==> config.mk <==
export PLATFORM = asap7
export DESIGN_NAME = slv_guard_rst_seq
export DESIGN_NICKNAME = d
export VERILOG_FILES = /design/src/rtl/slv_guard_rst_seq.sv
export SDC_FILE = /design/constraint.sdc
export NUM_CORES = 1
export LEC_CHECK = 0
export ABC_CLOCK_PERIOD_IN_PS = 200
export BUFFER_PORTS_ARGS = -buffer_cell BUFx4_ASAP7_75t_R
export CORE_MARGIN = 0.75
export CORE_UTILIZATION = 24
export CORNER = BC
export CTS_BUF_LIST = BUFx16f_ASAP7_75t_R
export DETAILED_ROUTE_END_ITERATION = 6
export PLACE_DENSITY = 0.51
export SYNTH_ARGS = -nofsm -noshare
export SYNTH_HDL_FRONTEND = slang
export SYNTH_SLANG_ARGS = --single-unit
==> constraint.sdc <==
# times in ps, capacitances in fF
create_clock -name clk_i -period 200 [get_ports clk_i]
set_clock_uncertainty 5 [all_clocks]
set_input_delay 40 -clock clk_i [delete_from_list [all_inputs] [get_ports clk_i]]
set_output_delay 40 -clock clk_i [all_outputs]
set_load 1 [all_outputs]
==> src/rtl/slv_guard_rst_seq.sv <==
// Reset sequencer behind the subordinate guard: isolates and drains the subordinate, pulses its reset,
// waits for its acknowledge and then hands reset-clear back to the guard (sticky error on ack timeout).
`timescale 1ns/1ps
module slv_guard_rst_seq #(
  parameter int DrainCycles = 8,
  parameter int RstCycles   = 16,
  parameter int AckTimeout  = 256,
  parameter int CntWidth    = 10
) (
  input  logic       clk_i,
  input  logic       rst_i,
  input  logic       rst_req_i,
  input  logic       sw_clr_i,
  input  logic       slv_rst_ack_i,
  output logic       isolate_o,
  output logic       slv_rst_o,
  output logic       rst_stat_o,
  output logic       busy_o,
  output logic       err_o,
  output logic [7:0] rst_cnt_o
);

  generate
    if (DrainCycles < 1 || RstCycles < 1 || AckTimeout < 1) begin : g_bad_min
      $error("slv_guard_rst_seq: DrainCycles, RstCycles and AckTimeout must all be >= 1");
    end
    if (DrainCycles > 2**CntWidth || RstCycles > 2**CntWidth || AckTimeout > 2**CntWidth) begin : g_bad_width
      $error("slv_guard_rst_seq: CntWidth too narrow for the configured cycle counts");
    end
  endgenerate

  // Terminal counts: each phase ends on the cycle its counter reaches length-1.
  localparam logic [CntWidth-1:0] DRAIN_LAST = CntWidth'(DrainCycles - 1);
  localparam logic [CntWidth-1:0] RST_LAST   = CntWidth'(RstCycles - 1);
  localparam logic [CntWidth-1:0] ACK_LAST   = CntWidth'(AckTimeout - 1);
  localparam logic [CntWidth-1:0] CNT_ONE    = CntWidth'(1);

  typedef enum logic [2:0] {
    IDLE,
    ISOLATE,
    RESET,
    WAIT_ACK,
    CLEAR,
    ERROR
  } state_t;

  state_t              state_reg;
  logic [CntWidth-1:0] cnt_reg;
  logic [7:0]          rst_cnt_reg;

  always_ff @(posedge clk_i) begin
    if (rst_i) begin
      state_reg   <= IDLE;
      cnt_reg     <= '0;
      rst_cnt_reg <= '0;
    end else begin
      case (state_reg)
        IDLE: begin
          if (rst_req_i) begin
            state_reg <= ISOLATE;
            cnt_reg   <= '0;
          end
        end
        ISOLATE: begin
          if (cnt_reg == DRAIN_LAST) begin
            state_reg <= RESET;
            cnt_reg   <= '0;
          end else begin
            cnt_reg <= cnt_reg + CNT_ONE;
          end
        end
        RESET: begin
          if (cnt_reg == RST_LAST) begin
            state_reg <= WAIT_ACK;
            cnt_reg   <= '0;
          end else begin
            cnt_reg <= cnt_reg + CNT_ONE;
          end
        end
        WAIT_ACK: begin
          // An ack arriving on the final timeout cycle still counts as success.
          if (slv_rst_ack_i) begin
            state_reg <= CLEAR;
            cnt_reg   <= '0;
            if (rst_cnt_reg != 8'hFF) begin
              rst_cnt_reg <= rst_cnt_reg + 8'd1;
            end
          end else if (cnt_reg == ACK_LAST) begin
            state_reg <= ERROR;
            cnt_reg   <= '0;
          end else begin
            cnt_reg <= cnt_reg + CNT_ONE;
          end
        end
        CLEAR: begin
          if (!rst_req_i) begin
            state_reg <= IDLE;
            cnt_reg   <= '0;
          end
        end
        ERROR: begin
          if (sw_clr_i) begin
            state_reg <= ISOLATE;
            cnt_reg   <= '0;
          end
        end
        default: begin
          state_reg <= IDLE;
          cnt_reg   <= '0;
        end
      endcase
    end
  end

  // Moore outputs: decoded from the state register only.
  assign isolate_o  = (state_reg != IDLE);
  assign busy_o     = (state_reg != IDLE);
  assign slv_rst_o  = (state_reg == RESET);
  assign rst_stat_o = (state_reg == CLEAR);
  assign err_o      = (state_reg == ERROR);
  assign rst_cnt_o  = rst_cnt_reg;

endmodule

After elaboration in Yosys (flattened, before gate mapping)

Index checks and enable logic that the tools add are counted.

Bits of input ports: 5
Register bits: 21
Output and inout port bits: 13

$add $sub $neg: 2
Reduce and logical (&&, ||, !) cells: 5
Equality and inequality tests: 15
Muxes and demuxes: 16

Operator list:

| kind                                                  | number |
|---|---|
| 2-to-1 mux 10 bit                                     | 7 |
| case mux 10 bit (6 select lines)                      | 1 |
| 2-to-1 mux 3 bit                                      | 7 |
| case mux 3 bit (6 select lines)                       | 1 |
| adder 10 x 1 -> 10 bit, second input constant         | 1 |
| equality test 10 x 3 -> 1 bit, second input constant  | 1 |
| equality test 10 x 4 -> 1 bit, second input constant  | 1 |
| equality test 10 x 8 -> 1 bit, second input constant  | 1 |
| adder 8 x 1 -> 8 bit, second input constant           | 1 |
| inequality test 2 bit, second input constant          | 4 |
| inequality test 8 bit, second input constant          | 1 |
| equality test 3 x 2 -> 1 bit, second input constant   | 2 |
| equality test 3 bit, second input constant            | 2 |
| AND reduction 3 bit                                   | 2 |
| AND reduction 6 bit                                   | 1 |
| equality test 3 x 1 -> 1 bit, second input constant   | 1 |
| zero test 3 bit                                       | 1 |
| inequality test 3 bit, second input constant          | 1 |
| nonzero test 3 bit                                    | 1 |
| inequality test 2 x 1 -> 1 bit, second input constant | 1 |

Longest topological paths before layout

Gate-level depths: netlist of run 1.

Depth in word-level cells: 4
Depth in mapped cells: 8
Depth with buffers taken out: 6

Least setup slack after synthesis of run 1

No wires, ideal clock.

Path type: flip-flop to flip-flop
Start: register cnt_reg[0]
End: register state_reg[2]
Arrival: 192.9 ps
Path slack: -11.9 ps
Required time: 181.0 ps
Stages on the path, launching flop included: 7
Buffers on the path: 1
Cells stage by stage: DFFHQNx1 OR4x2 OR3x1 AO32x1 BUFx6f OR4x1 AOI21x1

Word-level cells in the longest chain between the ends: 3
Elaborated cells on any way between the ends: 7
Those cells by class: eq/ne: 6; reduce/logical: 1

Ends and longest elaborated chain:

| element                                                 | line | text |
|---|---|---|
| start, declared                                         | 48   | `logic [CntWidth-1:0] cnt_reg;` |
| start signal, assigned                                  | 69   | `cnt_reg <= cnt_reg + CNT_ONE;` |
| start signal, assigned                                  | 77   | `cnt_reg <= cnt_reg + CNT_ONE;` |
| start signal, assigned                                  | 92   | `cnt_reg <= cnt_reg + CNT_ONE;` |
| equality test 10 x 8 -> 1 bit (tied with other cells)   | 88   | `end else if (cnt_reg == ACK_LAST) begin` |
| inequality test 3 bit (no line) (tied with other cells) | -    |  |
| AND reduction 6 bit (no line) (*)                       | -    |  |
| end signal, assigned                                    | 83   | `state_reg <= CLEAR;` |
| end signal, assigned                                    | 89   | `state_reg <= ERROR;` |
| end signal, assigned                                    | 97   | `state_reg <= IDLE;` |
| end, declared                                           | 47   | `state_t state_reg;` |

Every way passes the cells marked *; elsewhere a longest branch is shown, timed or not.
A chain may end at the register's enable or synchronous reset.

Worst setup path in the final report of run 1

Start: register state_reg[0]
End: output port slv_rst_o

Word-level cells in the longest chain between the ends: 1

Ends and longest elaborated chain:

| element                      | line | text |
|---|---|---|
| start signal, assigned       | 53   | `state_reg <= IDLE;` |
| start signal, assigned       | 60   | `state_reg <= ISOLATE;` |
| start signal, assigned       | 66   | `state_reg <= RESET;` |
| equality test 3 x 2 -> 1 bit | 118  | `assign slv_rst_o = (state_reg == RESET);` |
| end, declared                | 16   | `output logic slv_rst_o,` |

Every way passes these cells.

==> results of run 1 <==
## stage by stage
stage | hold WS [ps] | setup TNS [ps] | setup slack [ps]
floorplan | 34.8 | -29.2 | -7.28
global placement | 37.3 | -10.8 | -4.17
detailed placement | 37.7 | -7.39 | -3.36
CTS | 25.6 | 0 | 0.132
global route | 26.2 | -1.48 | -1.19
finish | 25.1 | 0 | 2.09
## worst paths after layout
kind | from | end | slack (ps) | cells after the start
worst min-delay path | rst_i | cnt_reg[9]$_SDFFE_PP0P_ | 25 | 2
worst min register to register | rst_cnt_o[7]$_SDFFE_PP0P_ | rst_cnt_o[6]$_SDFFE_PP0P_ | 38 | 1
worst max-delay path | state_reg[0]$_SDFFE_PP0P_ | slv_rst_o | 2 | 5
worst max register to register | cnt_reg[2]$_SDFFE_PP0P_ | state_reg[2]$_SDFFE_PP0P_ | 4 | 6
## layout make-up
type | count | area (um^2) | share of cell area [%]
Clock buffer | 3 | 0.962 | 3.81
Tap cell | 62 | 1.81 | 7.16
Multi-Input combinational cell | 103 | 10.3 | 40.7
Timing Repair Buffer | 51 | 4.97 | 19.7
Inverter | 23 | 1.04 | 4.10
Sequential cell | 21 | 6.15 | 24.4
Clock inverter | 1 | 0.0437 | 0.173
## cells by family (layout without fill, tap and decap cells)
logic type             Yosys count  in the layout  share of synthesized area [%]
AND/OR/NAND/NOR                 67             67                           34.3
AO/OA/AOI/OAI                   33             33                           19.4
buffers and inverters           32             78                           9.90
flip-flops                      21             21                           33.8
XOR/XNOR                         3              3                           2.65
## routing by layer
metal	vias to the layer above	global-route usage, %	routed length, um
M1	621	-	-
M2	759	9.96	149
M3	51	8.65	170
M4	13	1.45	20
M5	0	0.883	6
M6	0	0	0
M7	-	0	0
## power by group through the flow
stage               Sequential, mW  Combinational (mW)  Clock, mW
detailed placement           0.198               0.330          0
CTS                          0.194               0.332      0.202
global route                 0.195               0.357      0.207
floorplan                    0.199               0.240          0
global placement             0.198               0.332          0
finish                       0.194               0.342      0.200
## critical path: cells and delay by family, from the launching register on
| kind | cells | cell delay, ps |
|---|---|---|
| flops | 1 | 40 |
| buf+inv | 3 | 53 |
| simple gates | 2 | 30 |
## layout by cell type (no fill, tap or decap), types with 3 or more instances in the layout
| master | Yosys | final |
|---|---|---|
| AND2x2 | 4 | 4 |
| AND3x1 | 11 | 11 |
| AND4x1 | 5 | 4 |
| AO21x1 | 11 | 11 |
| AOI21x1 | 9 | 9 |
| BUFx16f | 0 | 3 |
| BUFx3 | 0 | 29 |
| BUFx4 | 0 | 17 |
| BUFx6f | 1 | 4 |
| DFFHQNx1 | 21 | 19 |
| INVx1 | 22 | 22 |
| NAND2x1 | 17 | 16 |
| NOR2x1 | 4 | 4 |
| OA21x2 | 5 | 5 |
| OAI21x1 | 4 | 4 |
| OR2x2 | 4 | 4 |
| OR3x1 | 9 | 9 |
| OR4x1 | 8 | 8 |
## what timing repair did
action	4_1_cts	5_1_grt
cloned	0	0
setup endpoints to repair	2	10
setup buffers	0	3
gates resized for setup	1	4
pin swaps	0	4
==> results, run 1 <==
- In this run the biggest area consumer among cell types represents around a third of the synthesized area.
- The cell area that synthesis handed to floorplanning was roughly 18 um^2.
- The post-synthesis average cell area is around 0.12 um^2.
- After detailed routing, the average wire length per cell comes to approximately 1.3 um.
- Of all cell types, the one taking the most synthesized area is DFFHQNx1.
- The total detailed-routing wirelength is ~350 um.
- Summed over all layers, the global routing overflow is 0.
- For this run, the slowest stage of the critical path takes approximately 40 ps.
- By startpoint and endpoint, the worst setup path is classified as register to output port.
- The net count after synthesis is approximately 160.
- The initial standard-cell utilization of the core is around 25%.
- After detailed routing, the number of vias per cell comes to 5.47.
- At the pin with the least slew margin, the transition time is 55.5 ps.
- Net switching is between 30% and 40% of the power.
- Pin placement for this block handled 18 I/O pins.
- The residual DRC count is 0.
- The run finished with clean final reports.
- Summed over all nets, the switching power comes to ~240 uW.
- In the synthesized netlist the dominant register cell turns out to be DFFHQNx1.
- The area growth from synthesis to layout is 39.3%.
- The number of sinks driven by the clock tree is 21.
- The number of routed nets with antenna violations is 0.
- STA classifies the critical path startpoint as a register.
- The count of maximum capacitance violations is 0.
- The post-layout instance count excluding filler cells is 264.
- The maximum number of pins on one net before global-route repair is 12.
- The clock transition at the registers of the reported paths is 8 ps.
- The region available for standard cell placement spans 72.3 um^2.
- The number of storage elements in the synthesis netlist is 21.
- The number of buffers inserted by port buffering is 17.
- The static leakage is around 19 nW.
- The overall die area is 104 um^2.
- For the worst setup path, the data required time is ~160 ps.
- The total clock buffers created by CTS is 3.
- After the last flow step, the layout net total stands at about 210.
- In the post-synthesis netlist, the biggest area contributors are DFFHQNx1 34%, NAND2x1 8.2%, AOI21x1 5.8%.
- Setup repair after global routing could not meet its margin everywhere.
- The most frequent cell after synthesis is INVx1.
- The root buffer cell chosen for the clock tree is BUFx16f.
- Along the worst path, the maximum fanout reaches 6.
- The via count of the first global-routing pass is between 1000 and 1500.
- At the end of routability-driven placement, the weighted congestion stood at 0.519.
- Static timing analysis puts the maximum clock frequency at 5.05 GHz.
- The overall routing resource usage is 4.33%.
- The class of the worst hold path is input pin to register.
- In this run the vertical extent of the chip is 10.2 um.
- The quantity of hold-fixing buffers added after cts is 0.
- The floorplan step set the die width to slightly above 10 um.
- The number of DRC markers after the initial detailed-route iteration is 2.
- For this design the ratio of total power to cell area is between 20000 and 30000 mW/mm^2.
- The final-report setup violation count is 0.
- Traced cell by cell, the critical path runs through BUFx3 > BUFx4f > AND2x2 > AND2x2 > BUFx4.
- For this run, the number of Yosys warnings is 1.
- The proportion of synthesized flip-flops having asynchronous set or reset is 0%.
- The via count is roughly 1400.
- Cells fill 34.9% of the core in the end.
- The flip-flop count of the largest register, all copies and words added is 10.
- The sequential cell area fraction in the yosys report is 33.8%.
- The total count of max-transition violations in the final report is 0.
- After floorplanning, the core was divided into 31 placement rows.
- In this run, the combinational gates consume 46.5% of the power.
- The arrival time at the worst endpoint is around 150 ps.
- The wire-length estimate of the detail-placed layout is between 200 and 300 um.
- The first global-routing pass estimated roughly 570 um of wire.
- The worst pin sits at a relative slew slack of between 80% and 90%.
- Among all stages on the critical path, the largest delay is contributed by DFFHQNx1.
- Synthesis instantiated 28 different standard cells from the library.
- The detailed-router iteration count before antenna repair is 2.
- The share of total power dissipated in the clock network is between 20% and 30%.
- Cells with a size suffix above 1 make up 40.1% of the layout.
- The number of placed instances, taps included, is ~260.
- The total power of the final layout is approximately 740 uW.
- By count the netlist is led by 22 x INVx1, 21 x DFFHQNx1, 17 x NAND2x1.
- The clock tree from TritonCTS is built.
- The instance area at placement is ~24 um^2.
- The post-synthesis cell count is between 150 and 200.
- The latest clock arrival within the worst-skew pair is 29 ps.
- The post-route minimum period is about 200 ps.
- The cell-internal power is roughly 500 uW.
- The final count of hold timing violations is 0.
- The relative contribution of sequential cells to total power is 26.4%.
- The post-route clock period utilization is a little under 100%.
- The maximum clock path buffer count is 2.
- The most common cell type on the critical path is AND2x2.
- The kind of end point of the critical path is an output port.
- The worst IR drop on VDD is around 8.7 mV.
- The maximum level of the CTS H-tree is 1.
- The fill cell total of the finished layout is 344.
- The summed area of non-filler cells in the final layout is roughly 25 um^2.
- The number of diodes is 0.
No activity file was read; power rests on OpenSTA's default activity.
==> inputs of run 2 (changes only) <==
- ABC_CLOCK_PERIOD_IN_PS: 200 -> 175
- clock period: 200 -> 175 ps (I/O delays scaled with it)
==> results, run 2 (synthesis gave the netlist of run 1 again) <==
- The critical path in this run is classified as register to register.
- The repair_antennas step left the layout with diodes totalling 0.
- The worst IR drop on VDD is between 9 and 10 mV.
- Setup violations remaining at the end of the flow were counted as 24.
- The worst hold path was traced through 3 stages.
- For this design the ratio of total power to cell area is between 30000 and 40000 mW/mm^2.
- The count of placed standard cells including taps is 265.
- On the final layout, the worst hold slack is between 30 and 40 ps.
- The number of cells on the worst reg-to-reg path is 6.
- The number of placed I/O pins is 18.
- STA puts the critical path data required time at 188 ps.
- Detailed routing placed a total of roughly 180 um of wire on M3.
- Across every metal layer, demand over resource in global routing totals under 10%.
- The clock tree from TritonCTS is built.
- Timing would allow up to 5.17 GHz.
- The register-to-register setup slack is -18 ps.
- The maximum clock path buffer count is 2.
- In this run the tool buffered the top-level ports with 17 buffer cells.
- The half-perimeter wire length after placement is 275 um.
- The latest clock arrival within the worst-skew pair is a little under 30 ps.
- The root buffer cell is BUFx16f.
- The detailed-route vias per instance is 5.40.
- On the critical path, the stage with the largest delay is an instance of DFFHQNx2.
- The analysis attributes to net switching a power of 301 uW.
- The total count of max-transition violations in the final report is 0.
- The quantity of hold-fixing buffers added after cts is 0.
- The final routed wire length divided by cell count is around 1.3 um.
- After detailed routing, the M4 layer carries around 21 um of wire.
- For this run the aggregate overflow at the end of global routing stands at 0.
- The post-route clock period utilization is 111%.
- After clock tree synthesis, the clock-pin slew on the worst setup and hold paths is roughly 9.4 ps.
- The floorplan step set the die height to about 10 um.
- The via count of the first global-routing pass is around 1500.
- The biggest fanout along the worst timing path is 3.
- Traced cell by cell, the critical path runs through OR4x2 > OR3x1 > AO32x1 > BUFx3 > OR4x1 > AOI21x1.
- After detailed routing, the total wire length is 371 um.
- In this design, the stage delay of the slowest critical-path cell is roughly 43 ps.
- The kind of end point of the critical path is a register.
- The floorplan step defined a die boundary enclosing 104 um^2.
- The global placer's final weighted congestion is about 0.53.
- In the post-route analysis, the smallest setup slack over all paths is -18.4 ps.
- Per report_power, the clock group accounts for about a quarter of the total.
- In this run the horizontal extent of the chip is 10.2 um.
- The detailed router put a total of 160 um of wire on M2.
- Summed over all cells, the static leakage comes to around 22 nW.
- The worst setup path is launched from a register.
- The library cell used most frequently in the layout, excluding fill and tap cells, is BUFx3.
- Setup repair after global routing could not meet its margin everywhere.
- The path class of the tightest hold or removal check is input pin to register.
- The first-pass GRT wire length is roughly 630 um.
- The count of maximum capacitance violations is 0.
- The post-layout instance count excluding filler cells is between 200 and 300.
- For this block, the initial DRC count from the detailed router was 23.
- Entering global routing, the biggest net connects 12 pins.
- The via count is around 1500.
- The number of sinks driven by the clock tree is 21.
- The core outline area is approximately 72 um^2.
- The final reports fail on setup timing.
- Cells with a size suffix above 1 make up a little under half of the layout.
- The internal portion of the total power is about 600 uW.
- The detail route stage leaves a number of antenna-violating nets equal to 0.
- At the worst endpoint, the arrival time is around 210 ps.
- The relative max-transition margin is between 80% and 90%.
- The switching power share of the total is roughly a third.
- The final count of hold timing violations is 0.
- The share of power burned in combinational logic is a little over 50%.
- At the pin with the least slew margin, the transition time is around 42 ps.
- After floorplanning, the core was divided into 31 placement rows.
- The summed area of non-filler cells in the final layout is between 20 and 30 um^2.
- The total clock buffers created by CTS is 3.
- Cells fill a little under two fifths of the core in the end.
- The layout has about 350 filler cells.
- The area growth from synthesis to layout is 51.2%.
- The relative contribution of sequential cells to total power is 24.2%.
- For this run, design rule violations remaining after detail routing come to 0.
- For this run, the detailed router's first-pass iteration total came to 4.
- The run finished, with violations left.
- The initial standard-cell utilization of the core is between 20 and 30%.
- The library cells used most frequently in the layout, excluding fill and tap cells, are 43 x BUFx3, 20 x INVx1, 19 x DFFHQNx1, 12 x NAND2x1, 12 x BUFx4.
- The final layout contains 224 nets.
- In this run the cell area measured after placement is about 25 um^2.
- The flip-flop count of the largest register, all copies and words added is 10.
- In this run the number of H-tree levels came out at 1.
- The post-route minimum period is a little under 200 ps.
run 2: changes by cell type in the layout (fill, tap and decap cells not counted), sizes merged:
| cell | before | now |
|---|---|---|
| BUF | 54 | 70 |
run 2: repair_timing:
action,CTS,global route
endpoints found under the setup margin,24,25
setup buffers,8,3
cloned,0,0
gates resized for setup,21,3
pin swaps,40,25
run 2: area by class of cell:
| cell class | instances | area, um^2 | area share [%] |
|---|---|---|---|
| inverters | 23 | 1.11 | 4.04 |
| repair buffers | 67 | 6.65 | 24.3 |
| clock buffers | 3 | 0.962 | 3.51 |
| well taps | 62 | 1.81 | 6.60 |
| clock inverters | 1 | 0.0437 | 0.160 |
| multi-input cells | 103 | 10.7 | 39.0 |
| flip-flops and latches | 21 | 6.15 | 22.4 |
run 2: power groups by stage:
stage | logic, mW | registers (mW) | clock network [mW]
detailed placement | 0.383 | 0.229 | 0
finish | 0.468 | 0.222 | 0.229
global placement | 0.386 | 0.228 | 0
floorplan | 0.288 | 0.228 | 0
global route | 0.488 | 0.223 | 0.236
CTS | 0.445 | 0.223 | 0.231
run 2: per-layer routing:
layer	track usage, %	vias to the layer above	part of all wire [%]
M1	-	653	-
M2	10.7	803	43
M3	9.58	47	50
M4	1.65	10	5.7
M5	0.673	0	1.3
M6	0	0	0
M7	0	-	0
run 2: worst paths after layout:
| check | startpoint | to |
|---|---|---|
| setup reg to reg | cnt_reg[0]$_SDFFE_PP0P_ | state_reg[2]$_SDFFE_PP0P_ |
| hold / removal | rst_i | cnt_reg[7]$_SDFFE_PP0P_ |
| setup / recovery | cnt_reg[0]$_SDFFE_PP0P_ | state_reg[2]$_SDFFE_PP0P_ |
| hold reg to reg | rst_cnt_o[7]$_SDFFE_PP0P_ | rst_cnt_o[6]$_SDFFE_PP0P_ |
run 2: critical path, delay by kind of cell (launching register included):
kind | cells | cell delay (ps)
buffers and inverters | 1 | 16
AND/OR/NAND/NOR | 3 | 82
AO/OA/AOI/OAI | 2 | 36
flip-flops | 1 | 43
run 2: stage by stage:
stage	total power, mW	setup WS (ps)	TNS (ps)
2_1_floorplan	0.516	-32.2	-387
3_3_place_gp	0.615	-28.6	-429
3_5_place_dp	0.612	-30.7	-439
4_1_cts	0.899	-19.1	-288
5_1_grt	0.947	-24.6	-400
6_report	0.919	-18.4	-286
